This design was run with a modified .lib file in place of the original IHP SG13G2 PDK's. Gate delays, capacitances and power were changed (see the excerpt below), so these are not the results of the original IHP SG13G2. The PDK's .lef, .gds and wire RC files are unchanged.

## src/rtl/fpu_add_retire_pipe.sv

```systemverilog
// fpu_add_retire_pipe: retire/exception pipeline carrying return tags beside an NCH-channel FP add datapath
// Ports: clk/rst (async high); flush kills in-flight issued ops; iss_en/iss_ret issue per channel;
// iss_rdy back-pressure on XCH; xdata_en/xdata_ret inject on XCH; cmp_vld asks for res_raise;
// fpcsr_en trap enables; flg_clr clears sticky flags; ret_* registered completions;
// excpt_* lowest trapping channel/flag; flg_acc sticky flags; collide sticky issue/xdata clash.
module fpu_add_retire_pipe #(
  parameter int NCH  = 3,
  parameter int LAT  = 4,
  parameter int RETW = 14,
  parameter int FLGW = 11,
  parameter int XCH  = 2
) (
  input  logic                clk,
  input  logic                rst,
  input  logic                flush,
  input  logic [NCH-1:0]      iss_en,
  input  logic [NCH*RETW-1:0] iss_ret,
  output logic [NCH-1:0]      iss_rdy,
  input  logic                xdata_en,
  input  logic [RETW-1:0]     xdata_ret,
  output logic [NCH-1:0]      cmp_vld,
  input  logic [NCH*FLGW-1:0] res_raise,
  input  logic [FLGW-1:0]     fpcsr_en,
  input  logic                flg_clr,
  output logic [NCH-1:0]      ret_vld,
  output logic [NCH*RETW-1:0] ret_tag,
  output logic [NCH-1:0]      ret_xd,
  output logic                excpt_en,
  output logic [1:0]          excpt_ch,
  output logic [3:0]          excpt_no,
  output logic [FLGW-1:0]     flg_acc,
  output logic                collide
);
  logic [LAT-1:0][NCH-1:0]           r_v, r_x;
  logic [LAT-1:0][NCH-1:0][RETW-1:0] r_t;
  logic [NCH-1:0][FLGW-1:0]          r_r;
  logic [NCH-1:0]                    w_xin, w_in_v, w_rt, w_rx;
  logic [NCH-1:0][RETW-1:0]          w_in_t;
  logic [NCH-1:0][FLGW-1:0]          w_trap;
  logic [FLGW-1:0]                   w_racc;
  logic                              w_en;
  logic [1:0]                        w_ch;
  logic [3:0]                        w_no;
  // xdata wins channel XCH; flushed issues never enter the pipe
  always_comb begin
    w_xin = '0;
    w_xin[XCH] = xdata_en;
    w_in_v = (iss_en & ~w_xin & {NCH{~flush}}) | w_xin;
    w_in_t = iss_ret;
    w_in_t[XCH] = xdata_en ? xdata_ret : iss_ret[XCH*RETW +: RETW];
  end
  assign iss_rdy = ~w_xin;
  assign cmp_vld = r_v[LAT-2] & ~r_x[LAT-2];
  assign w_rt    = r_v[LAT-1] & ~r_x[LAT-1] & {NCH{~flush}};
  assign w_rx    = r_v[LAT-1] & r_x[LAT-1];
  // descending scan so the lowest trapping channel and lowest flag bit win
  always_comb begin
    w_trap = '0;
    w_racc = '0;
    w_en = 1'b0;
    w_ch = '0;
    w_no = '0;
    for (int c = NCH-1; c >= 0; c--) begin
      w_trap[c] = w_rt[c] ? r_r[c] & fpcsr_en : '0;
      w_racc = w_racc | (w_rt[c] ? r_r[c] : '0);
      if (|w_trap[c]) begin
        w_en = 1'b1;
        w_ch = 2'(c);
        for (int b = FLGW-1; b >= 0; b--) if (w_trap[c][b]) w_no = 4'(b);
      end
    end
  end
  // raise is captured as the op enters the last stage, then judged at its retire edge
  always_ff @(posedge clk or posedge rst) begin
    if (rst) begin
      r_v <= '0;
      r_x <= '0;
      r_t <= '0;
      r_r <= '0;
      ret_vld <= '0;
      ret_tag <= '0;
      ret_xd <= '0;
      excpt_en <= 1'b0;
      excpt_ch <= '0;
      excpt_no <= '0;
      flg_acc <= '0;
      collide <= 1'b0;
    end else begin
      r_v[0] <= w_in_v;
      r_x[0] <= w_xin;
      r_t[0] <= w_in_t;
      for (int s = 1; s < LAT; s++) begin
        r_v[s] <= r_v[s-1] & (r_x[s-1] | {NCH{~flush}});
        r_x[s] <= r_x[s-1];
        r_t[s] <= r_t[s-1];
      end
      for (int c = 0; c < NCH; c++) begin
        r_r[c] <= cmp_vld[c] ? res_raise[c*FLGW +: FLGW] : '0;
        ret_tag[c*RETW +: RETW] <= (w_rt[c] | w_rx[c]) ? r_t[LAT-1][c] : '0;
      end
      ret_vld <= w_rt | w_rx;
      ret_xd <= w_rx;
      excpt_en <= w_en;
      excpt_ch <= w_ch;
      excpt_no <= w_no;
      flg_acc <= (flg_clr ? '0 : flg_acc) | w_racc;
      collide <= collide | (iss_en[XCH] & xdata_en);
    end
  end
endmodule

```

## config.mk

```make
export PLATFORM = ihp-sg13g2
export DESIGN_NAME = fpu_add_retire_pipe
export DESIGN_NICKNAME = d
export VERILOG_FILES = /design/src/rtl/fpu_add_retire_pipe.sv
export SDC_FILE = /design/constraint.sdc
export NUM_CORES = 1
export LEC_CHECK = 0
export BUFFER_PORTS_ARGS = -buffer_cell sg13g2_buf_2
export CAP_MARGIN = 20
export CORE_MARGIN = 20
export CORE_UTILIZATION = 35
export DETAILED_ROUTE_END_ITERATION = 12
export LIB_FILES = /design/modified/sg13g2_stdcell_typ_1p20V_25C.lib
export PLACE_DENSITY_LB_ADDON = 0.12
export RECOVER_POWER = 100
export SLEW_MARGIN = 20
export SYNTH_ARGS = -nofsm -noshare
export SYNTH_HDL_FRONTEND = slang
export SYNTH_SLANG_ARGS = --single-unit
```

## constraint.sdc

```tcl
create_clock -name clk -period 5.45 [get_ports clk]
set_clock_uncertainty 0.2 [all_clocks]
set_input_delay 0.2725 -clock clk [delete_from_list [all_inputs] [get_ports clk]]
set_output_delay 0.2725 -clock clk [all_outputs]
set_load 0.02 [all_outputs]
```

## ihp-sg13g2_excerpts/config.mk

```make
# Some lines of ihp-sg13g2/config.mk
# A value set with ?= is a default, which the design's own settings replace.
export DONT_USE_CELLS += \
sg13g2_lgcp_1 \
sg13g2_sighold \
sg13g2_slgcp_1 \
sg13g2_dfrbp_2
export IO_PLACER_V ?= Metal2
export IO_PLACER_H ?= Metal3
export MIN_ROUTING_LAYER    ?= Metal2
export MAX_ROUTING_LAYER    ?= Metal5
```

## ihp-sg13g2_excerpts/tech.lef

```lef
# Some lines of ihp-sg13g2/lef/sg13g2_tech.lef
LAYER Metal1
  TYPE ROUTING ;
  DIRECTION HORIZONTAL ;
  PITCH 0.42 ;
  WIDTH 0.16 ;
END Metal1
LAYER Metal2
  TYPE ROUTING ;
  DIRECTION VERTICAL ;
  PITCH 0.48 ;
  WIDTH 0.20 ;
END Metal2
LAYER Metal3
  TYPE ROUTING ;
  DIRECTION HORIZONTAL ;
  PITCH 0.42 ;
  WIDTH 0.20 ;
END Metal3
LAYER Metal4
  TYPE ROUTING ;
  DIRECTION VERTICAL ;
  PITCH 0.48 ;
  WIDTH 0.20 ;
END Metal4
LAYER Metal5
  TYPE ROUTING ;
  DIRECTION HORIZONTAL ;
  PITCH 0.42 ;
  WIDTH 0.20 ;
END Metal5
# Some lines of ihp-sg13g2/lef/sg13g2_stdcell.lef
SITE CoreSite
  CLASS CORE ;
  SIZE 0.48 BY 3.78 ;
END CoreSite
```

## ihp-sg13g2_excerpts/setRC.tcl

```tcl
# Some lines of ihp-sg13g2/setRC.tcl
# kohm/um and pF/um, for estimates until the routed wires are extracted.
set_layer_rc -layer Metal2 -resistance 2.53519E-03 -capacitance 1.69121E-04
set_layer_rc -layer Metal3 -resistance 1.54329E-03 -capacitance 1.82832E-04
set_layer_rc -layer Metal4 -resistance 6.31424E-04 -capacitance 1.66454E-04
set_layer_rc -layer Metal5 -resistance 6.84051E-04 -capacitance 8.57431E-05
set_wire_rc -signal -resistance 2.07259E-03 -capacitance 1.73072E-04
set_wire_rc -clock -resistance 2.48603E-03 -capacitance 1.44812E-04
```

## ihp-sg13g2_excerpts/modified/cells.lib

```liberty
/* Modified .lib (not the original IHP SG13G2 values) */
/* Excerpt of the modified library that the flow read. It holds, for a selection of cell families,
   the type with the most instances after synthesis (run 1). It also covers part of the worst setup
   path after layout (run 1). Delay tables are given for some arcs of that path, cut to the rows and
   columns near its slews and loads. Where several tables fit an arc's edges, the slowest sets its
   delay; tables that set no delay on this path are left out. The other tables are samples, cut to
   their first index points. Other cells, attributes and tables are omitted. */
/* /design/modified/sg13g2_stdcell_typ_1p20V_25C.lib (modified) */
library (sg13g2_stdcell_typ_1p20V_25C) {
  delay_model : table_lookup;
  capacitive_load_unit (1,pf);
  leakage_power_unit : "1pW";
  time_unit : "1ns";
  voltage_unit : "1V";
  input_threshold_pct_fall : 50;
  input_threshold_pct_rise : 50;
  nom_voltage : 1.2;
  output_threshold_pct_fall : 50;
  output_threshold_pct_rise : 50;
  slew_lower_threshold_pct_fall : 20;
  slew_lower_threshold_pct_rise : 20;
  slew_upper_threshold_pct_fall : 80;
  slew_upper_threshold_pct_rise : 80;
  power_lut_template (POWER_7x7ds1) {
    variable_1 : input_transition_time;
    variable_2 : total_output_net_capacitance;
  }
  lu_table_template (TIMING_DELAY_7x7ds1) {
    variable_1 : input_net_transition;
    variable_2 : total_output_net_capacitance;
  }
  power_lut_template (passive_POWER_7x1ds1) {
    variable_1 : input_transition_time;
  }
  cell (sg13g2_a21o_1) {
    area : 12.7008;
    pin (X) {
      direction : "output";
      function : "((A1*A2)+B1)";
      max_capacitance : 0.3;
      timing () {
        related_pin : "A2";
        timing_sense : positive_unate;
        timing_type : combinational;
        when : "!B1";
        cell_rise (TIMING_DELAY_7x7ds1) {
          index_1 ("0.0966, 0.174");
          index_2 ("0.001, 0.0234");
          values ( \
            "0.10612, 0.17003", \
            "0.127954, 0.192849" \
          );
        }
      }
    }
    pin (A1) {
      direction : "input";
      capacitance : 0.0026904;
      rise_capacitance : 0.00268288;
      fall_capacitance : 0.00269794;
    }
    pin (A2) {
      direction : "input";
      capacitance : 0.00277927;
      rise_capacitance : 0.00282288;
      fall_capacitance : 0.00273565;
    }
    pin (B1) {
      direction : "input";
      capacitance : 0.00260531;
      rise_capacitance : 0.002669;
      fall_capacitance : 0.00254164;
    }
  }
  cell (sg13g2_a22oi_1) {
    area : 10.8486;
    cell_leakage_power : 168.027;
    pin (Y) {
      direction : "output";
      function : "!((A1*A2)+(B1*B2))";
      max_capacitance : 0.3;
      internal_power () {
        related_pin : "B2";
        rise_power (POWER_7x7ds1) {
          index_1 ("0.0186, 0.0966, 0.174");
          index_2 ("0.001, 0.0234");
          values ( \
            "0.00290148, 0.00317546", \
            "0.00260456, 0.00292192", \
            "0.00266332, 0.00290016" \
          );
        }
      }
    }
    pin (A1) {
      direction : "input";
      capacitance : 0.00307257;
      rise_capacitance : 0.00304976;
      fall_capacitance : 0.00309538;
    }
    pin (A2) {
      direction : "input";
      capacitance : 0.00306473;
      rise_capacitance : 0.00311559;
      fall_capacitance : 0.00301389;
    }
    pin (B1) {
      direction : "input";
      capacitance : 0.00300749;
      rise_capacitance : 0.0031433;
      fall_capacitance : 0.00287169;
    }
    pin (B2) {
      direction : "input";
      capacitance : 0.00298524;
      rise_capacitance : 0.003048;
      fall_capacitance : 0.00292248;
    }
  }
  cell (sg13g2_and2_1) {
    area : 9.072;
    cell_leakage_power : 181.645;
    pin (X) {
      direction : "output";
      function : "(A*B)";
      max_capacitance : 0.3;
      timing () {
        related_pin : "A";
        timing_sense : positive_unate;
        timing_type : combinational;
        cell_rise (TIMING_DELAY_7x7ds1) {
          index_1 ("0.0186, 0.0966, 0.174");
          index_2 ("0.001, 0.0234");
          values ( \
            "0.0722643, 0.147239", \
            "0.107351, 0.183387", \
            "0.130376, 0.207313" \
          );
        }
      }
      internal_power () {
        related_pin : "B";
        rise_power (POWER_7x7ds1) {
          index_1 ("0.0186, 0.0966");
          index_2 ("0.001, 0.0234");
          values ( \
            "0.0107275, 0.01128", \
            "0.010389, 0.0108836" \
          );
        }
      }
    }
    pin (A) {
      direction : "input";
      capacitance : 0.00172894;
      rise_capacitance : 0.00173017;
      fall_capacitance : 0.0017277;
    }
    pin (B) {
      direction : "input";
      capacitance : 0.00172456;
      rise_capacitance : 0.00176086;
      fall_capacitance : 0.00168826;
    }
  }
  cell (sg13g2_buf_1) {
    area : 7.2576;
    cell_leakage_power : 166.579;
    pin (X) {
      direction : "output";
      function : "A";
      max_capacitance : 0.3;
    }
    pin (A) {
      direction : "input";
      capacitance : 0.00208232;
      rise_capacitance : 0.00210931;
      fall_capacitance : 0.00205533;
    }
  }
  cell (sg13g2_dfrbpq_1) {
    area : 48.9888;
    cell_leakage_power : 1056.77;
    pin (Q) {
      direction : "output";
      function : "IQ";
      max_capacitance : 0.3;
      timing () {
        related_pin : "CLK";
        timing_sense : non_unate;
        timing_type : rising_edge;
        cell_rise (TIMING_DELAY_7x7ds1) {
          index_1 ("0.0186, 0.0966");
          index_2 ("0.001, 0.0234, 0.039");
          values ( \
            "0.200079, 0.283592, 0.339036", \
            "0.24817, 0.332419, 0.388012" \
          );
        }
      }
    }
    pin (CLK) {
      direction : "input";
      capacitance : 0.00191108;
      rise_capacitance : 0.00204885;
      fall_capacitance : 0.00175034;
      internal_power () {
        rise_power (passive_POWER_7x1ds1) {
          index_1 ("0.0186, 0.0966");
          values ( \
            "0.0110468, 0.0106605" \
          );
        }
      }
    }
    pin (D) {
      direction : "input";
      capacitance : 0.000979538;
      rise_capacitance : 0.000972576;
      fall_capacitance : 0.000986507;
    }
    pin (RESET_B) {
      direction : "input";
      capacitance : 0.0035098;
      rise_capacitance : 0.00351665;
      fall_capacitance : 0.00350408;
    }
    ff (IQ,IQN) {
      clear : "RESET_B'";
      clocked_on : "CLK";
      next_state : "D";
    }
  }
  cell (sg13g2_dlygate4sd3_1) {
    area : 16.3296;
    pin (X) {
      direction : "output";
      function : "A";
      max_capacitance : 0.3;
      timing () {
        related_pin : "A";
        timing_sense : positive_unate;
        timing_type : combinational;
        cell_fall (TIMING_DELAY_7x7ds1) {
          index_1 ("0.0186, 0.0966, 0.174");
          index_2 ("0.001, 0.0234, 0.039");
          values ( \
            "0.427127, 0.520092, 0.567066", \
            "0.478469, 0.571406, 0.617765", \
            "0.521479, 0.614491, 0.661542" \
          );
        }
      }
    }
    pin (A) {
      direction : "input";
      capacitance : 0.00138161;
      rise_capacitance : 0.00136451;
      fall_capacitance : 0.00139872;
    }
  }
  cell (sg13g2_inv_1) {
    area : 5.4432;
    cell_leakage_power : 99.5451;
    pin (Y) {
      direction : "output";
      function : "!(A)";
      max_capacitance : 0.3;
      timing () {
        related_pin : "A";
        timing_sense : negative_unate;
        timing_type : combinational;
        cell_rise (TIMING_DELAY_7x7ds1) {
          index_1 ("0.0966, 0.174, 0.3294");
          index_2 ("0.0234, 0.039");
          values ( \
            "0.182152, 0.246449", \
            "0.230273, 0.302069", \
            "0.304714, 0.395272" \
          );
        }
      }
    }
    pin (A) {
      direction : "input";
      capacitance : 0.00209324;
      rise_capacitance : 0.00213102;
      fall_capacitance : 0.00205547;
    }
  }
  cell (sg13g2_mux2_1) {
    area : 18.144;
    cell_leakage_power : 295.607;
    pin (X) {
      direction : "output";
      function : "(!S*A0)+(S*A1)";
      max_capacitance : 0.3;
      timing () {
        related_pin : "A0";
        timing_sense : positive_unate;
        timing_type : combinational;
        cell_rise (TIMING_DELAY_7x7ds1) {
          index_1 ("0.0186, 0.0966");
          index_2 ("0.001, 0.0234");
          values ( \
            "0.093315, 0.176728", \
            "0.135262, 0.219067" \
          );
        }
      }
    }
    pin (A0) {
      direction : "input";
      capacitance : 0.00264152;
      rise_capacitance : 0.00268186;
      fall_capacitance : 0.00260118;
    }
    pin (A1) {
      direction : "input";
      capacitance : 0.00274038;
      rise_capacitance : 0.00278056;
      fall_capacitance : 0.0027002;
    }
    pin (S) {
      direction : "input";
      capacitance : 0.00479779;
      rise_capacitance : 0.00484176;
      fall_capacitance : 0.00475383;
    }
  }
  cell (sg13g2_nand2_1) {
    area : 7.2576;
    cell_leakage_power : 139.742;
    pin (Y) {
      direction : "output";
      function : "!(A*B)";
      max_capacitance : 0.3;
    }
    pin (A) {
      direction : "input";
      capacitance : 0.00213559;
      rise_capacitance : 0.00216645;
      fall_capacitance : 0.00210472;
    }
    pin (B) {
      direction : "input";
      capacitance : 0.00220381;
      rise_capacitance : 0.00229106;
      fall_capacitance : 0.00211655;
    }
  }
  cell (sg13g2_nand3b_1) {
    area : 12.7008;
    pin (Y) {
      direction : "output";
      function : "!(!A_N*B*C)";
      max_capacitance : 0.3;
      timing () {
        related_pin : "C";
        timing_sense : negative_unate;
        timing_type : combinational;
        cell_fall (TIMING_DELAY_7x7ds1) {
          index_1 ("0.0966, 0.174, 0.3294");
          index_2 ("0.001, 0.0234");
          values ( \
            "0.148286, 0.394895", \
            "0.177358, 0.440269", \
            "0.217938, 0.518302" \
          );
        }
      }
    }
    pin (A_N) {
      direction : "input";
      capacitance : 0.00164469;
      rise_capacitance : 0.00166686;
      fall_capacitance : 0.00162252;
    }
    pin (B) {
      direction : "input";
      capacitance : 0.00220009;
      rise_capacitance : 0.0022783;
      fall_capacitance : 0.00212186;
    }
    pin (C) {
      direction : "input";
      capacitance : 0.00221248;
      rise_capacitance : 0.00230225;
      fall_capacitance : 0.00212271;
    }
  }
  cell (sg13g2_nor2b_1) {
    area : 9.072;
    cell_leakage_power : 207.11;
    pin (Y) {
      direction : "output";
      function : "!(A+!B_N)";
      max_capacitance : 0.3;
      timing () {
        related_pin : "B_N";
        timing_sense : positive_unate;
        timing_type : combinational;
        cell_fall (TIMING_DELAY_7x7ds1) {
          index_1 ("0.0966, 0.174");
          index_2 ("0.001, 0.0234");
          values ( \
            "0.157874, 0.252216", \
            "0.193322, 0.289342" \
          );
        }
      }
    }
    pin (A) {
      direction : "input";
      capacitance : 0.00254343;
      rise_capacitance : 0.00260772;
      fall_capacitance : 0.00247913;
    }
    pin (B_N) {
      direction : "input";
      capacitance : 0.00197136;
      rise_capacitance : 0.00199763;
      fall_capacitance : 0.00194509;
    }
  }
  cell (sg13g2_o21ai_1) {
    area : 9.072;
    cell_leakage_power : 148.169;
    pin (Y) {
      direction : "output";
      function : "!((A1+A2)*B1)";
      max_capacitance : 0.3;
      timing () {
        related_pin : "B1";
        timing_sense : negative_unate;
        timing_type : combinational;
        when : "(!A1 * A2)";
        cell_rise (TIMING_DELAY_7x7ds1) {
          index_1 ("0.0186, 0.0966, 0.174");
          index_2 ("0.001, 0.0234");
          values ( \
            "0.0369579, 0.146447", \
            "0.0704887, 0.207631", \
            "0.0881423, 0.258664" \
          );
        }
      }
    }
    pin (A1) {
      direction : "input";
      capacitance : 0.00225894;
      rise_capacitance : 0.002321;
      fall_capacitance : 0.00219688;
    }
    pin (A2) {
      direction : "input";
      capacitance : 0.0022382;
      rise_capacitance : 0.00236345;
      fall_capacitance : 0.00211295;
    }
    pin (B1) {
      direction : "input";
      capacitance : 0.00215045;
      rise_capacitance : 0.00221075;
      fall_capacitance : 0.00209016;
    }
  }
  cell (sg13g2_tiehi) {
    area : 7.2576;
    cell_leakage_power : 76.6473;
    pin (L_HI) {
      direction : "output";
      function : "1";
    }
  }
}
```

The following results are with the modified .lib, not the original.
---- Yosys cells after proc, flatten, opt, wreduce, memory -nomap -nowiden ----
Index checks and enable logic that the tools add are counted.
operators by class
  multiplexer cells ....................... 56
  bitwise logic cells ..................... 29
  reduce and logical (&&, ||, !) cells .... 3
operators with widths
  cell                 count
  2-to-1 mux 4 bit     36
  2-to-1 mux 11 bit    10
  2-to-1 mux 14 bit    4
  bitwise AND 11 bit   3
  bitwise OR 11 bit    3
  OR reduction 11 bit  3
  bitwise AND 3 bit    9
  bitwise OR 3 bit     5
  inverter 3 bit       3
  2-to-1 mux 2 bit     3
  bitwise OR 1 bit     4
  2-to-1 mux 1 bit     3
  bitwise AND 1 bit    1
  inverter 1 bit       1
storage, ports and cells
  register bits ........................... 284
  bits of input ports ..................... 108
  output and inout bits ................... 73
  logic and storage cells ................. 119

---- Logic depth before layout (Yosys ltp) ----
Gate-level depths: netlist (run 1).
  depth in word-level cells ............... 40
  depth in mapped cells ................... 9
  depth with buffers taken out ............ 7

---- Worst setup path before layout (run 1) ----
Ideal clock, no wire load.
  kind .................................... input -> register
  from .................................... input port flush
  to ...................................... register excpt_en
  setup time .............................. 0.174 ns
  arrival time ............................ 1.214 ns
  required time ........................... 5.076 ns
  setup slack ............................. 3.863 ns
  cell stages on the path ................. 8
  path buffers ............................ 2
  cell sequence ........................... buf_8 -> nand2b_1 -> buf_4 -> nor2_2 -> nor3_2 -> nand2_2 -> nor2_2 -> nand2_1
between the ends
  word-level cells in the longest chain between the ends .. 7
  elaborated cells on any way between the ends .. 11
  classes of those cells .................. mux: 6; bitwise: 2; reduce/logical: 3
ends and longest elaborated chain
  what                            line  text
  from (decl)                     15    input logic flush,
  inverter 1 bit *                54    assign w_rt = r_v[LAT-1] & ~r_x[LAT-1] & {NCH{~flush}};
  bitwise AND 3 bit *             54
  2-to-1 mux 11 bit               64    w_trap[c] = w_rt[c] ? r_r[c] & fpcsr_en : '0;
  OR reduction 11 bit             66    if (|w_trap[c]) begin
  2-to-1 mux 1 bit (2 in series)  66
  2-to-1 mux 1 bit *              66
  net w_en                        41    logic w_en;
  to (signal assigned)            103   excpt_en <= w_en;
  to (decl)                       28    output logic excpt_en,
The timed path passes the listed nets; every way through them passes the cells marked *.

---- Worst setup path after layout (run 1) ----
  from .................................... input port flush
  to ...................................... register excpt_no[1]
between the ends
  word-level cells in the longest chain between the ends .. 39
  elaborated cells on any way between the ends .. 44
  classes of those cells .................. mux: 39; bitwise: 2; reduce/logical: 3
ends and longest elaborated chain
  what                             line  text
  inverter 1 bit *                 54
  bitwise AND 3 bit *              54
  2-to-1 mux 11 bit                64
  2-to-1 mux 4 bit (11 in series)  69    for (int b = FLGW-1; b >= 0; b--) if (w_trap[c][b]) w_no = 4'(b);
  2-to-1 mux 4 bit                 66
  2-to-1 mux 4 bit (11 in series)  69
  2-to-1 mux 4 bit                 66
  2-to-1 mux 4 bit (11 in series)  69
  2-to-1 mux 4 bit *               66
  net w_no[1]                      43    logic [3:0] w_no;
  to (signal assigned)             105   excpt_no <= w_no;
  to (decl)                        30    output logic [3:0] excpt_no,
Marks and branches as above.

---- The excerpt's cells in the synthesized netlist (run 1) ----
cells by type
  library cell                   count  area (um2)
  dfrbpq_1                       282    13814.8
  and2_1                         87     789.3
  nand2_1                        35     254.0
  a22oi_1                        33     358.0
  buf_1                          21     152.4
  mux2_1                         14     254.0
  nor2b_1                        13     117.9
  o21ai_1                        11     99.8
  inv_1                          9      49.0
  a21o_1                         5      63.5
  nand3b_1                       3      38.1
  tiehi                          1      7.3
  types not in the excerpt (15)  79     798.3
  total                          593    16796.5

---- Slew, load and delay along the final worst setup path (run 1) ----
With extracted wires. A load is pins plus wire; the timer also models wire resistance, so a delay can differ from the table's value at that load.
launch
  kind .................................... input -> register
  arrival at the input port ............... 0.2725 ns
arcs
  library cell   pins      edges         input wire delay (ns)  input slew (ns)  load (pF)  cell delay (ns)  output arrival (ns)
  dlygate4sd3_1  A to X    fall to fall  0.0000                 0.0001           0.0042     0.4281           0.7006
  buf_1          A to X    fall to fall  0.0000                 0.0478           0.0270     0.1527           0.8534
  nand2b_1       A_N to Y  fall to fall  0.0010                 0.1069           0.0245     0.3454           1.1998
  buf_1          A to X    fall to fall  0.0003                 0.2581           0.0320     0.2374           1.4375
  inv_1          A to Y    fall to rise  0.0002                 0.1270           0.0335     0.2443           1.6820
  buf_1          A to X    rise to rise  0.0002                 0.2168           0.0357     0.2542           1.9364
  nand3b_1       C to Y    rise to fall  0.0002                 0.1804           0.0025     0.1964           2.1329
  nor2b_1        B_N to Y  fall to fall  0.0000                 0.1111           0.0027     0.1719           2.3048
  o21ai_1        B1 to Y   fall to rise  0.0000                 0.0670           0.0044     0.0769           2.3817
  a21o_1         A2 to X   rise to rise  0.0000                 0.1163           0.0076     0.1306           2.5124
  a22oi_1        B1 to Y   rise to fall  0.0001                 0.0415           0.0037     0.0526           2.5651
end of the path
  arrival time ............................ 2.5651 ns
  required time ........................... 5.4592 ns
  setup slack ............................. 2.8940 ns

The following results are with the modified .lib, not the original.
==> results of run 1 <==
metal layers:
metal / GRT usage (%) / wire length (um)
Metal5: 0 / 44
Metal4: 0 / 421
Metal3: 9.12 / 12700
Metal2: 14.0 / 15500
power breakdown:
| part | internal (mW) | switching, mW | total (mW) |
|---|---|---|---|
| logic | 0.0781 | 0.0607 | 0.139 |
| clock network | 1.07 | 0.489 | 1.56 |
| registers | 2.86 | 0.0120 | 2.87 |
layout make-up:
type                    count  area, um2
fillers                  2589      25000
flip-flops and latches    282      13800
repair buffers            339       3510
multi-input cells         275       2690
clock buffers              50       2070
inverters                  10       54.4
tie cells                   4       29.0
cell usage after synthesis:
master / number / area [um2]
a221oi_1: 3 / 43.5
inv_4: 1 / 10.9
nand2b_1: 18 / 163
tiehi: 1 / 7.26
buf_1: 21 / 152
nor3_1: 2 / 18.1
inv_1: 9 / 49.0
nand4_1: 6 / 65.3
nor2b_1: 13 / 118
nand2_2: 1 / 10.9
nor2_2: 2 / 21.8
and2_1: 87 / 789
o21ai_1: 11 / 99.8
a21oi_1: 14 / 127
nand3b_1: 3 / 38.1
nor2b_2: 2 / 25.4
buf_4: 1 / 14.5
nor3_2: 2 / 32.7
a21o_1: 5 / 63.5
dfrbpq_1: 282 / 13800
tielo: 1 / 7.26
a22oi_1: 33 / 358
nand3_1: 20 / 181
nor2_1: 4 / 29.0
mux2_1: 14 / 254
buf_8: 2 / 47.2
nand2_1: 35 / 254
what timing repair did:
| action | 4_1_cts | 5_1_grt |
|---|---|---|
| endpoints found under the hold margin | 84 | 0 |
| setup endpoints to repair | 0 | 0 |
| hold buffers | 95 | 0 |
stage by stage:
stage               cells  utilization, %  power [mW]  hold WS (ns)  setup slack [ns]
global placement      815            39.6        2.99        0.0351              3.20
CTS                   960            47.3        4.61        0.0355              3.03
floorplan             595               -        2.95        0.0347              2.22
global route          960            47.0        4.69        0.0382              2.69
finish                960            47.0        4.57        0.0274              2.89
detailed placement    815            39.6        2.99        0.0356              3.06
worst register-to-register path: stages (launching register included):
cell and delay (ns):
dfrbpq_1 0.21, nand2b_1 0.25, buf_1 0.24, inv_1 0.24, buf_1 0.25, nand3b_1 0.20, nor2b_1 0.17, o21ai_1 0.08
a21o_1 0.13, a22oi_1 0.05
flip-flops by register name, summed over array words and instances (netlist names):
name / cells
r_r: 33
flg_acc: 11
r_v: 12
excpt_ch: 2
ret_vld: 3
collide: 1
excpt_no: 4
ret_tag: 42
excpt_en: 1
r_x: 4
ret_xd: 1
r_t: 168
worst paths after layout:
kind,startpoint,to,slack (ns),cells past startpoint
min,r_t[55],r_t[97],0.03,0
min reg2reg,r_t[55],r_t[97],0.03,0
min in group asynchronous,rst,r_t[18],0.52,3
max in group asynchronous,rst,r_t[146],2.99,10
max reg2reg,r_v[10],excpt_no[1],3.27,9
max,flush,excpt_no[1],2.89,11
kinds of logic after synthesis:
family,after synthesis,synth area share (%)
AND/OR/NAND/NOR,195,10.4
other,2,0.0864
flip-flops,282,82.2
AO/OA/AOI/OAI,66,4.12
multiplexers,14,1.51
buffers and inverters,34,1.63
==> results by group, run 1 <==
Clocking
  – CTS Buf Count: 45
  – CTS clk-pin slew, worst paths: 0.03 ns
  – Deepest clock path buffer count: 3
  – Worst skew pair latency: 0.37 ns
  – CTS tree: done
  – Post-CTS resize count: 0
  – H-Tree Depth: 3
  – Clock tree root driver cell: buf_8
  – Post-CTS setup buffer count: 0
  – Clock sinks: 282

Yosys
  – Cell Area, Synth: 16800 um2
  – Seq cells post-synth: 282
  – Seq/Total Area, Yosys: 82.2%
  – Cells after Synth: 593
  – Cell variety after synth: 27
  – Yosys warning count: 1
  – Avg Cell Area, Syn: 28.3 um2

STA
  – Fin Setup TNS: 0 ns
  – Final Hold Viols: 0
  – Max-slew violations: 0
  – Transition time of the tightest slew-check pin: 0.451 ns
  – Max-slew headroom: 82.0%
  – Part of the cycle the worst path needs: 46.9%
  – Max-fanout violation count: 0
  – FMAX: 391 MHz
  – RSZ-0062 raised after global routing: false
  – Setup violators final: 0
  – Final Critical Period: 2.56 ns

Global routing
  – Initial antenna violation count: 0
  – GRT Overall Usage: 5.66%
  – First-pass GRT wire length: 43000 um
  – Largest net degree at the start of global routing: 9
  – Congestion Overflow GR: 0
  – Vias in the first global route: 5907

Run
  – Max cap viols: 0

Pwr
  – Lkg Pwr: 2440 nW
  – Peak supply drop: 3.39 mV
  – Power Dens Cells: 206 nW/um2

Critical path
  – Crit path max fanout: 8
  – CP Capture Type: flop
  – WP buf/inv: 5
  – Slowest-stage cell, CP: dlygate4sd3_1
  – Worst Path Required: 5.46 ns
  – CP startpoint kind: input port
  – CP Class: input port to flop
  – CP peak stage delay: 0.43 ns
  – Top Family by Delay on Critical Path: buffers and inverters
  – Critical Path AT: 2.57 ns
  – Worst path cell trace: dlygate4sd3_1 -> buf_1 -> nand2b_1 -> buf_1 -> inv_1 -> buf_1 -> nand3b_1 -> nor2b_1 -> o21ai_1 -> a21o_1 -> a22oi_1
  – Top cell by count, worst path: buf_1

Detailed routing
  – Routed WL: 28700 um
  – Drt first-iter violations: 198
  – Drt wl/cell: 29.9 um
  – DRT antenna net count: 0
  – Via Count: 5283
  – Initial DRT Pass Iterations: 4
  – DR DRC count: 0
  – Via-per-instance ratio: 5.50

Floorplanning
  – DIE HEIGHT: 259 um
  – Initial core utilization: 35.6%
  – Die width: 259 um
  – Taps Inserted: 0
  – Placement Rows: 57
  – Die footprint: 67100 um2
  – I/O Pins: 181
  – Core ar.: 47200 um2

Layout
  – Most common cell after layout, fill and taps aside: dfrbpq_1
  – Layout cell share with drive strength beyond 1: 16.6%
  – Nets@finish: 1065
  – Design area: 22200 um2
  – Commonest cells after routing, fill and taps aside: dfrbpq_1, buf_1, buf_2, dlygate4sd3_1, and2_1
  – Ant diodes: 0
  – Area added between synthesis and finish: 32.0%

Hold path
  – Worst Hold Class: flop to flop

Placement
  – Post-DP HPWL: 21800 um
  – RePlAce Congestion: 0.534
  – I/O Buffers: 176
  – Placed Area: 18700 um2

Run status
  – Outcome: complete, no violations
No activity file was read; power rests on OpenSTA's default activity.
==> run 2: changes to the inputs <==
Clock period 5.45 ns to 2.55 ns, I/O delays scaled along.
The following results are with the modified .lib, not the original.
==> run 2 against run 1 <==
  * First-iteration DRC count is 19% higher
  * Worst setup slack got worse by 2.9 ns
  * Sequential share of layout area fell by 0.53 points
  * Utilization up 0.40 points
  * Clock-buffer cell count stayed put
  * Critical endpoint is now excpt_no[0]
  * Design area rose by 0.86%
  * Largest cell class unchanged
  * Critical path type unchanged
  * Non-clock buffer count is 15 higher
  * Die area did not move
==> results by group, run 2 (synthesized netlist as in run 1, its figures left out) <==
Critical path
  – CP Class: input port to flop (unchanged)
  – Slowest-stage cell, CP: dlygate4sd3_1 (unchanged)
  – CP endpoint: excpt_no[0] (was excpt_no[1])
  – R2R Path Start: r_v[9] (was r_v[10])
  – Reg-to-reg slack, setup: 0.26 ns (was 3.27 ns)
  – R2R depth: 9 (unchanged)
  – CP peak stage delay: 0.47 ns (was 0.43 ns)
  – CP Capture Type: flop (unchanged)
  – Critical Path AT: 2.54 ns (was 2.57 ns)
  – CP startpoint kind: input port (unchanged)
  – Crit path max fanout: 8 (unchanged)
  – Top cell by count, worst path: buf_1 (unchanged)
  – Worst R2R End: excpt_no[0] (was excpt_no[1])
  – Worst path cell trace: dlygate4sd3_1 -> buf_2 -> buf_1 -> nor2b_2 -> buf_1 -> buf_1 -> nand3_1 -> o21ai_1 -> nand2_1 -> nand2_1 -> a22oi_1 -> dlygate4sd3_1 (was dlygate4sd3_1 -> buf_1 -> nand2b_1 -> buf_1 -> inv_1 -> buf_1 -> nand3b_1 -> nor2b_1 -> o21ai_1 -> a21o_1 -> a22oi_1)
  – Worst setup path start: flush (unchanged)
  – Worst Path Required: 2.56 ns (was 5.46 ns)

Placement
  – Placed Area: 18700 um2 (about the same)
  – Post-DP HPWL: 22200 um (was 21800 um)
  – I/O Buffers: 176 (unchanged)
  – RePlAce Congestion: 0.544 (was 0.534)

Floorplanning
  – DIE HEIGHT: 259 um (unchanged)
  – Die footprint: 67100 um2 (unchanged)
  – Placement Rows: 57 (unchanged)
  – Initial core utilization: 35.6% (unchanged)
  – Die width: 259 um (unchanged)
  – Taps Inserted: 0 (unchanged)
  – I/O Pins: 181 (unchanged)
  – Core ar.: 47200 um2 (unchanged)

Detailed routing
  – Via Count: 5449 (was 5283)
  – Via-per-instance ratio: 5.59 (was 5.50)
  – Initial DRT Pass Iterations: 5 (was 4)
  – DR DRC count: 0 (unchanged)
  – Drt wl/cell: 30.1 um (was 29.9 um)
  – DRT antenna net count: 0 (unchanged)
  – Drt first-iter violations: 235 (was 198)
  – Routed WL: 29400 um (was 28700 um)

Run status
  – Outcome: complete, no violations (unchanged)

Global routing
  – Initial antenna violation count: 0 (unchanged)
  – Largest net degree at the start of global routing: 9 (unchanged)
  – GRT Overall Usage: 5.76% (was 5.66%)
  – First-pass GRT wire length: 43500 um (was 43000 um)
  – Congestion Overflow GR: 0 (unchanged)
  – Vias in the first global route: 5923 (was 5907)

Layout
  – Most common cell after layout, fill and taps aside: dfrbpq_1 (unchanged)
  – Max FFs per register: 168 (unchanged)
  – Nets@finish: 1080 (was 1065)
  – Design area: 22400 um2 (was 22200 um2)
  – Util after Layout: 47.4% (was 47.0%)
  – Area added between synthesis and finish: 33.1% (was 32.0%)
  – Largest Register: r_t (unchanged)
  – Layout cell share with drive strength beyond 1: 17.1% (was 16.6%)
  – Commonest cells after routing, fill and taps aside: dfrbpq_1, buf_1, buf_2, dlygate4sd3_1, and2_1 (unchanged)
  – Top flop regs: r_t x168, ret_tag x42, r_r x33 (unchanged)
  – Layout filler cell count: 2593 (was 2589)
  – Ant diodes: 0 (unchanged)

Clocking
  – Clock tree root driver cell: buf_8 (unchanged)
  – CTS clk-pin slew, worst paths: 0.03 ns (about the same)
  – CTS tree: done (unchanged)
  – Clock sinks: 282 (unchanged)
  – H-Tree Depth: 3 (unchanged)
  – CTS Buf Count: 45 (unchanged)
  – Worst skew pair latency: 0.37 ns (about the same)
  – Deepest clock path buffer count: 3 (unchanged)

Pwr
  – Gate power share: 3.1% (was 3.0%)
  – Flop pwr share: 62.6% (was 62.8%)
  – Tot Pwr: 9.79 mW (was 4.57 mW)
  – Sw Pwr: 1.22 mW (was 0.562 mW)
  – Lkg Pwr: 2420 nW (was 2440 nW)
  – Int Power: 8.57 mW (was 4.01 mW)
  – Power Dens Cells: 438 nW/um2 (was 206 nW/um2)
  – Clock group share of total power: 34.3% (was 34.2%)
  – Switching share of power: 12.5% (was 12.3%)
  – Peak supply drop: 3.58 mV (was 3.39 mV)

Hold path
  – Worst hold start: r_t[115] (was r_t[55])
  – Worst Hold Class: flop to flop (unchanged)

STA
  – Setup violators final: 0 (unchanged)
  – Part of the cycle the worst path needs: 99.2%
  – Max-slew violations: 0 (unchanged)
  – FMAX: 395 MHz
  – Final Critical Period: 2.53 ns
  – Worst hold slack: 0.0338 ns (was 0.0274 ns)
  – Max-fanout violation count: 0 (unchanged)
  – Transition time of the tightest slew-check pin: 0.433 ns (was 0.451 ns)
  – Final Hold Viols: 0 (unchanged)
  – Max-slew headroom: 82.7% (was 82.0%)

Run
  – Max cap viols: 0 (unchanged)
==> run 2: cell count changes in the layout (fill, tap and decap cells not counted) <==
cell           previous run  this run
nor2b_2                   1         3
nand2b_2                  0         1
buf_1                   140       146
inv_4                     0         1
buf_2                   104       107
nor2b_1                  14        12
inv_1                    10         9
nor2_2                    1         2
nor2_1                    5         4
nand2b_1                 18        17
dlygate4sd3_1            95       101
==> run 2: worst max-delay path: cells and delay by family <==
| kind | cells | cell delay, ns |
|---|---|---|
| AO/OA/AOI/OAI | 2 | 0.20 |
| AND/OR/NAND/NOR | 4 | 0.70 |
| buffers and inverters | 6 | 1.52 |
==> run 2: how the worst min path moves through the flow <==
stage	end	slack [ns]	depth (start not counted)
floorplan	r_t[0]	-0.03	0
global placement	r_t[144]	0.03	0
detailed placement	r_t[100]	0.04	0
CTS	r_t[157]	0.03	0
global route	r_t[157]	0.04	0
finish	r_t[157]	0.03	0
==> run 2: repair_timing <==
action / 4_1_cts / 5_1_grt
endpoints found under the setup margin: 0 / 1
hold buffers: 101 / 0
resized for setup: 0 / 2
endpoints found under the hold margin: 88 / 0
setup buffers: 0 / 7
==> run 2: metrics by stage <==
| step | cells | setup WS (ns) | setup TNS (ns) |
|---|---|---|---|
| 4_1_cts | 968 | 0.0648 | 0 |
| 6_report | 975 | 0.0208 | 0 |
| 3_5_place_dp | 817 | 0.584 | 0 |
| 3_3_place_gp | 817 | 0.656 | 0 |
| 2_1_floorplan | 595 | 0.671 | 0 |
| 5_1_grt | 975 | -0.0327 | -0.0327 |
==> run 2: layout make-up <==
type                       instances  area, um2  area share [%]
tie                                4       29.0           0.130
timing repair buffer             354       3680            16.5
sequential                       282      13800            61.8
inverter                          10       59.9           0.268
clock buffer                      50       2070            9.27
multi-input combinational        275       2700            12.1
==> run 2: power groups by stage <==
stage,sequential [mW],combinational [mW],clock [mW]
after floorplan,6.19,0.0921,0
after global placement,6.18,0.216,0
after detailed placement,6.18,0.221,0
after CTS,6.13,0.312,3.43
after global routing,6.14,0.333,3.58
final,6.13,0.303,3.35
==> run 2: per-layer routing <==
layer / wire, um / track usage, % / up-vias / share of wire (%)
Metal1: - / - / 2968 / -
Metal2: 15200 / 13.8 / 2402 / 52
Metal3: 13700 / 9.60 / 79 / 47
Metal4: 514 / 0 / 0 / 1.7
Metal5: 0 / 0 / - / 0
==> run 3: changes to the inputs <==
Settings changed: CAP_MARGIN 20 to 0, CORE_UTILIZATION 35 to 43.
The following results are with the modified .lib, not the original.
==> run 3 against run 2 <==
  * Die area down 16%
  * Largest power group unchanged
  * Critical path type unchanged
  * Combinational power about the same
  * Sequential power about the same
  * Worst setup slack better by 0.24 ns
  * Global-route usage up 0.66 points
  * Utilization up 11 points
  * Critical path depth down 2
  * Clock power about the same
  * Maximum frequency up 10%
  * Design area down 0.32%
==> results by group, run 3 (synthesized netlist as in run 1, its figures left out) <==
Floorplanning
  – DIE HEIGHT: 238 um (was 259 um)
  – Core ar.: 38000 um2 (was 47200 um2)
  – Die footprint: 56500 um2 (was 67100 um2)
  – Die width: 238 um (was 259 um)
  – Initial core utilization: 44.2% (was 35.6%)
  – I/O Pins: 181 (unchanged)
  – Taps Inserted: 0 (unchanged)
  – Placement Rows: 51 (was 57)

Critical path
  – Crit path max fanout: 7 (was 8)
  – CP Capture Type: flop (unchanged)
  – Worst Path Required: 2.55 ns (was 2.56 ns)
  – WP buf/inv: 4 (was 6)
  – CP Class: input port to flop (unchanged)
  – CP startpoint kind: input port (unchanged)
  – Top Family by Delay on Critical Path: buffers and inverters (unchanged)
  – CP peak stage delay: 0.44 ns (was 0.47 ns)
  – Worst path cell trace: dlygate4sd3_1 -> buf_1 -> nand2b_1 -> inv_4 -> nand4_1 -> o21ai_1 -> o21ai_1 -> a21o_1 -> dlygate4sd3_1 -> a22oi_1 (was dlygate4sd3_1 -> buf_2 -> buf_1 -> nor2b_2 -> buf_1 -> buf_1 -> nand3_1 -> o21ai_1 -> nand2_1 -> nand2_1 -> a22oi_1 -> dlygate4sd3_1)
  – Slowest-stage cell, CP: dlygate4sd3_1 (unchanged)
  – Critical Path AT: 2.29 ns (was 2.54 ns)

Global routing
  – Largest net degree at the start of global routing: 9 (unchanged)
  – Vias in the first global route: 5837 (was 5923)
  – Congestion Overflow GR: 0 (unchanged)
  – Initial antenna violation count: 0 (unchanged)
  – GRT Overall Usage: 6.42% (was 5.76%)
  – First-pass GRT wire length: 42200 um (was 43500 um)

STA
  – Setup violators final: 0 (unchanged)
  – RSZ-0062 raised after global routing: false
  – Part of the cycle the worst path needs: 89.9% (was 99.2%)
  – Final Critical Period: 2.29 ns (was 2.53 ns)
  – Fin Setup TNS: 0 ns (unchanged)
  – Max-slew violations: 0 (unchanged)
  – Max-slew headroom: 84.1% (was 82.7%)
  – FMAX: 436 MHz (was 395 MHz)
  – Final Hold Viols: 0 (unchanged)
  – Max-fanout violation count: 0 (unchanged)
  – Transition time of the tightest slew-check pin: 0.397 ns (was 0.433 ns)

Layout
  – Top flop regs: r_t x168, ret_tag x42, r_r x33 (unchanged)
  – Layout cell share with drive strength beyond 1: 16.1% (was 17.1%)
  – Area added between synthesis and finish: 32.7% (was 33.1%)
  – Most common cell after layout, fill and taps aside: dfrbpq_1 (unchanged)
  – Commonest cells after routing, fill and taps aside: dfrbpq_1, buf_1, dlygate4sd3_1, buf_2, and2_1 (was dfrbpq_1, buf_1, buf_2, dlygate4sd3_1, and2_1)
  – Fin cells: 969 (was 975)
  – Nets@finish: 1074 (was 1080)
  – Ant diodes: 0 (unchanged)
  – Largest Register: r_t (unchanged)
  – Max FFs per register: 168 (unchanged)

Detailed routing
  – Routed WL: 27400 um (was 29400 um)
  – Via-per-instance ratio: 5.59 (about the same)
  – Drt wl/cell: 28.2 um (was 30.1 um)
  – Drt first-iter violations: 324 (was 235)
  – Initial DRT Pass Iterations: 5 (unchanged)
  – Via Count: 5414 (was 5449)
  – DR DRC count: 0 (unchanged)
  – DRT antenna net count: 0 (unchanged)

Clocking
  – Clock tree root driver cell: buf_8 (unchanged)
  – Worst skew pair latency: 0.36 ns (was 0.37 ns)
  – CTS clk-pin slew, worst paths: 0.03 ns (about the same)
  – Deepest clock path buffer count: 3 (unchanged)
  – CTS tree: done (unchanged)
  – CTS Buf Count: 45 (unchanged)
  – Post-CTS setup buffer count: 0 (unchanged)
  – Clock sinks: 282 (unchanged)
  – H-Tree Depth: 3 (unchanged)

Placement
  – Post-DP HPWL: 20200 um (was 22200 um)
  – I/O Buffers: 176 (unchanged)
  – RePlAce Congestion: 0.558 (was 0.544)
  – Placed Cells: 817 (unchanged)

Pwr
  – Power Dens Cells: 438 nW/um2 (about the same)
  – Peak supply drop: 7.99 mV (was 3.58 mV)
  – Lkg Pwr: 1700 nW (was 2420 nW)

Hold path
  – Worst Hold Class: flop to flop (unchanged)

Run
  – Max cap viols: 0 (unchanged)

Run status
  – Outcome: complete, no violations (unchanged)
[run 3: changes by cell type in the layout (fill, tap and decap cells not counted), sizes merged]
cell	change
dlygate4sd3	+1
buf	-7
[run 3: final cells by class]
type / count / area [um2]
Inverter: 10 / 59.9
Tie cell: 4 / 29.0
Fill cell: 1800 / 15700
Clock buffer: 50 / 2070
Sequential cell: 282 / 13800
Multi-Input combinational cell: 275 / 2680
Timing Repair Buffer: 348 / 3640
[run 3: power breakdown]
part | total (mW) | internal (mW) | switching (mW)
Clock | 3.32 | 2.29 | 1.03
Sequential | 6.13 | 6.10 | 0.0257
Combinational | 0.301 | 0.171 | 0.129
[run 3: path summary, 6_finish.rpt]
kind	from	to	slack [ns]	depth (start not counted)
worst max register to register	r_v[11]	excpt_no[0]	0.35	9
worst min-delay path	r_t[111]	r_t[153]	0.04	0
max in group asynchronous	rst	r_t[111]	0.59	7
worst min register to register	r_t[111]	r_t[153]	0.04	0
min in group asynchronous	rst	r_t[92]	0.72	4
worst max-delay path	flush	excpt_no[0]	0.26	10
[run 3: repair_timing]
item	4_1_cts	5_1_grt
hold buffers	101	1
resized for setup	0	0
hold endpoints to repair	88	3
[run 3: worst register-to-register path: cells and delay by family (launching register included)]
kind	cells	stage delay (ns)
flip-flops	1	0.23
buffers and inverters	4	0.97
AND/OR/NAND/NOR	2	0.39
AO/OA/AOI/OAI	3	0.24
[run 3: per-layer routing]
layer | wire length [um] | share of wire, % | track usage [%] | up-vias
Metal2 | 15000 | 55 | 16.3 | 2341
Metal5 | 13 | 0.048 | 0 | -
Metal4 | 532 | 1.9 | 0 | 3
Metal1 | - | - | - | 2955
Metal3 | 11900 | 43 | 10.1 | 115
[run 3: stage by stage]
stage	setup slack [ns]	util, %	hold slack (ns)	instance area, um2	total power [mW]
after floorplan	0.671	-	-0.0312	16800	6.28
after global placement	0.629	49.2	0.0348	18700	6.39
after detailed placement	0.584	49.2	0.0356	18700	6.40
after CTS	0.288	59.0	0.00103	22400	9.82
after global routing	0.109	58.6	0.0334	22300	10.0
final	0.258	58.6	0.0352	22300	9.75
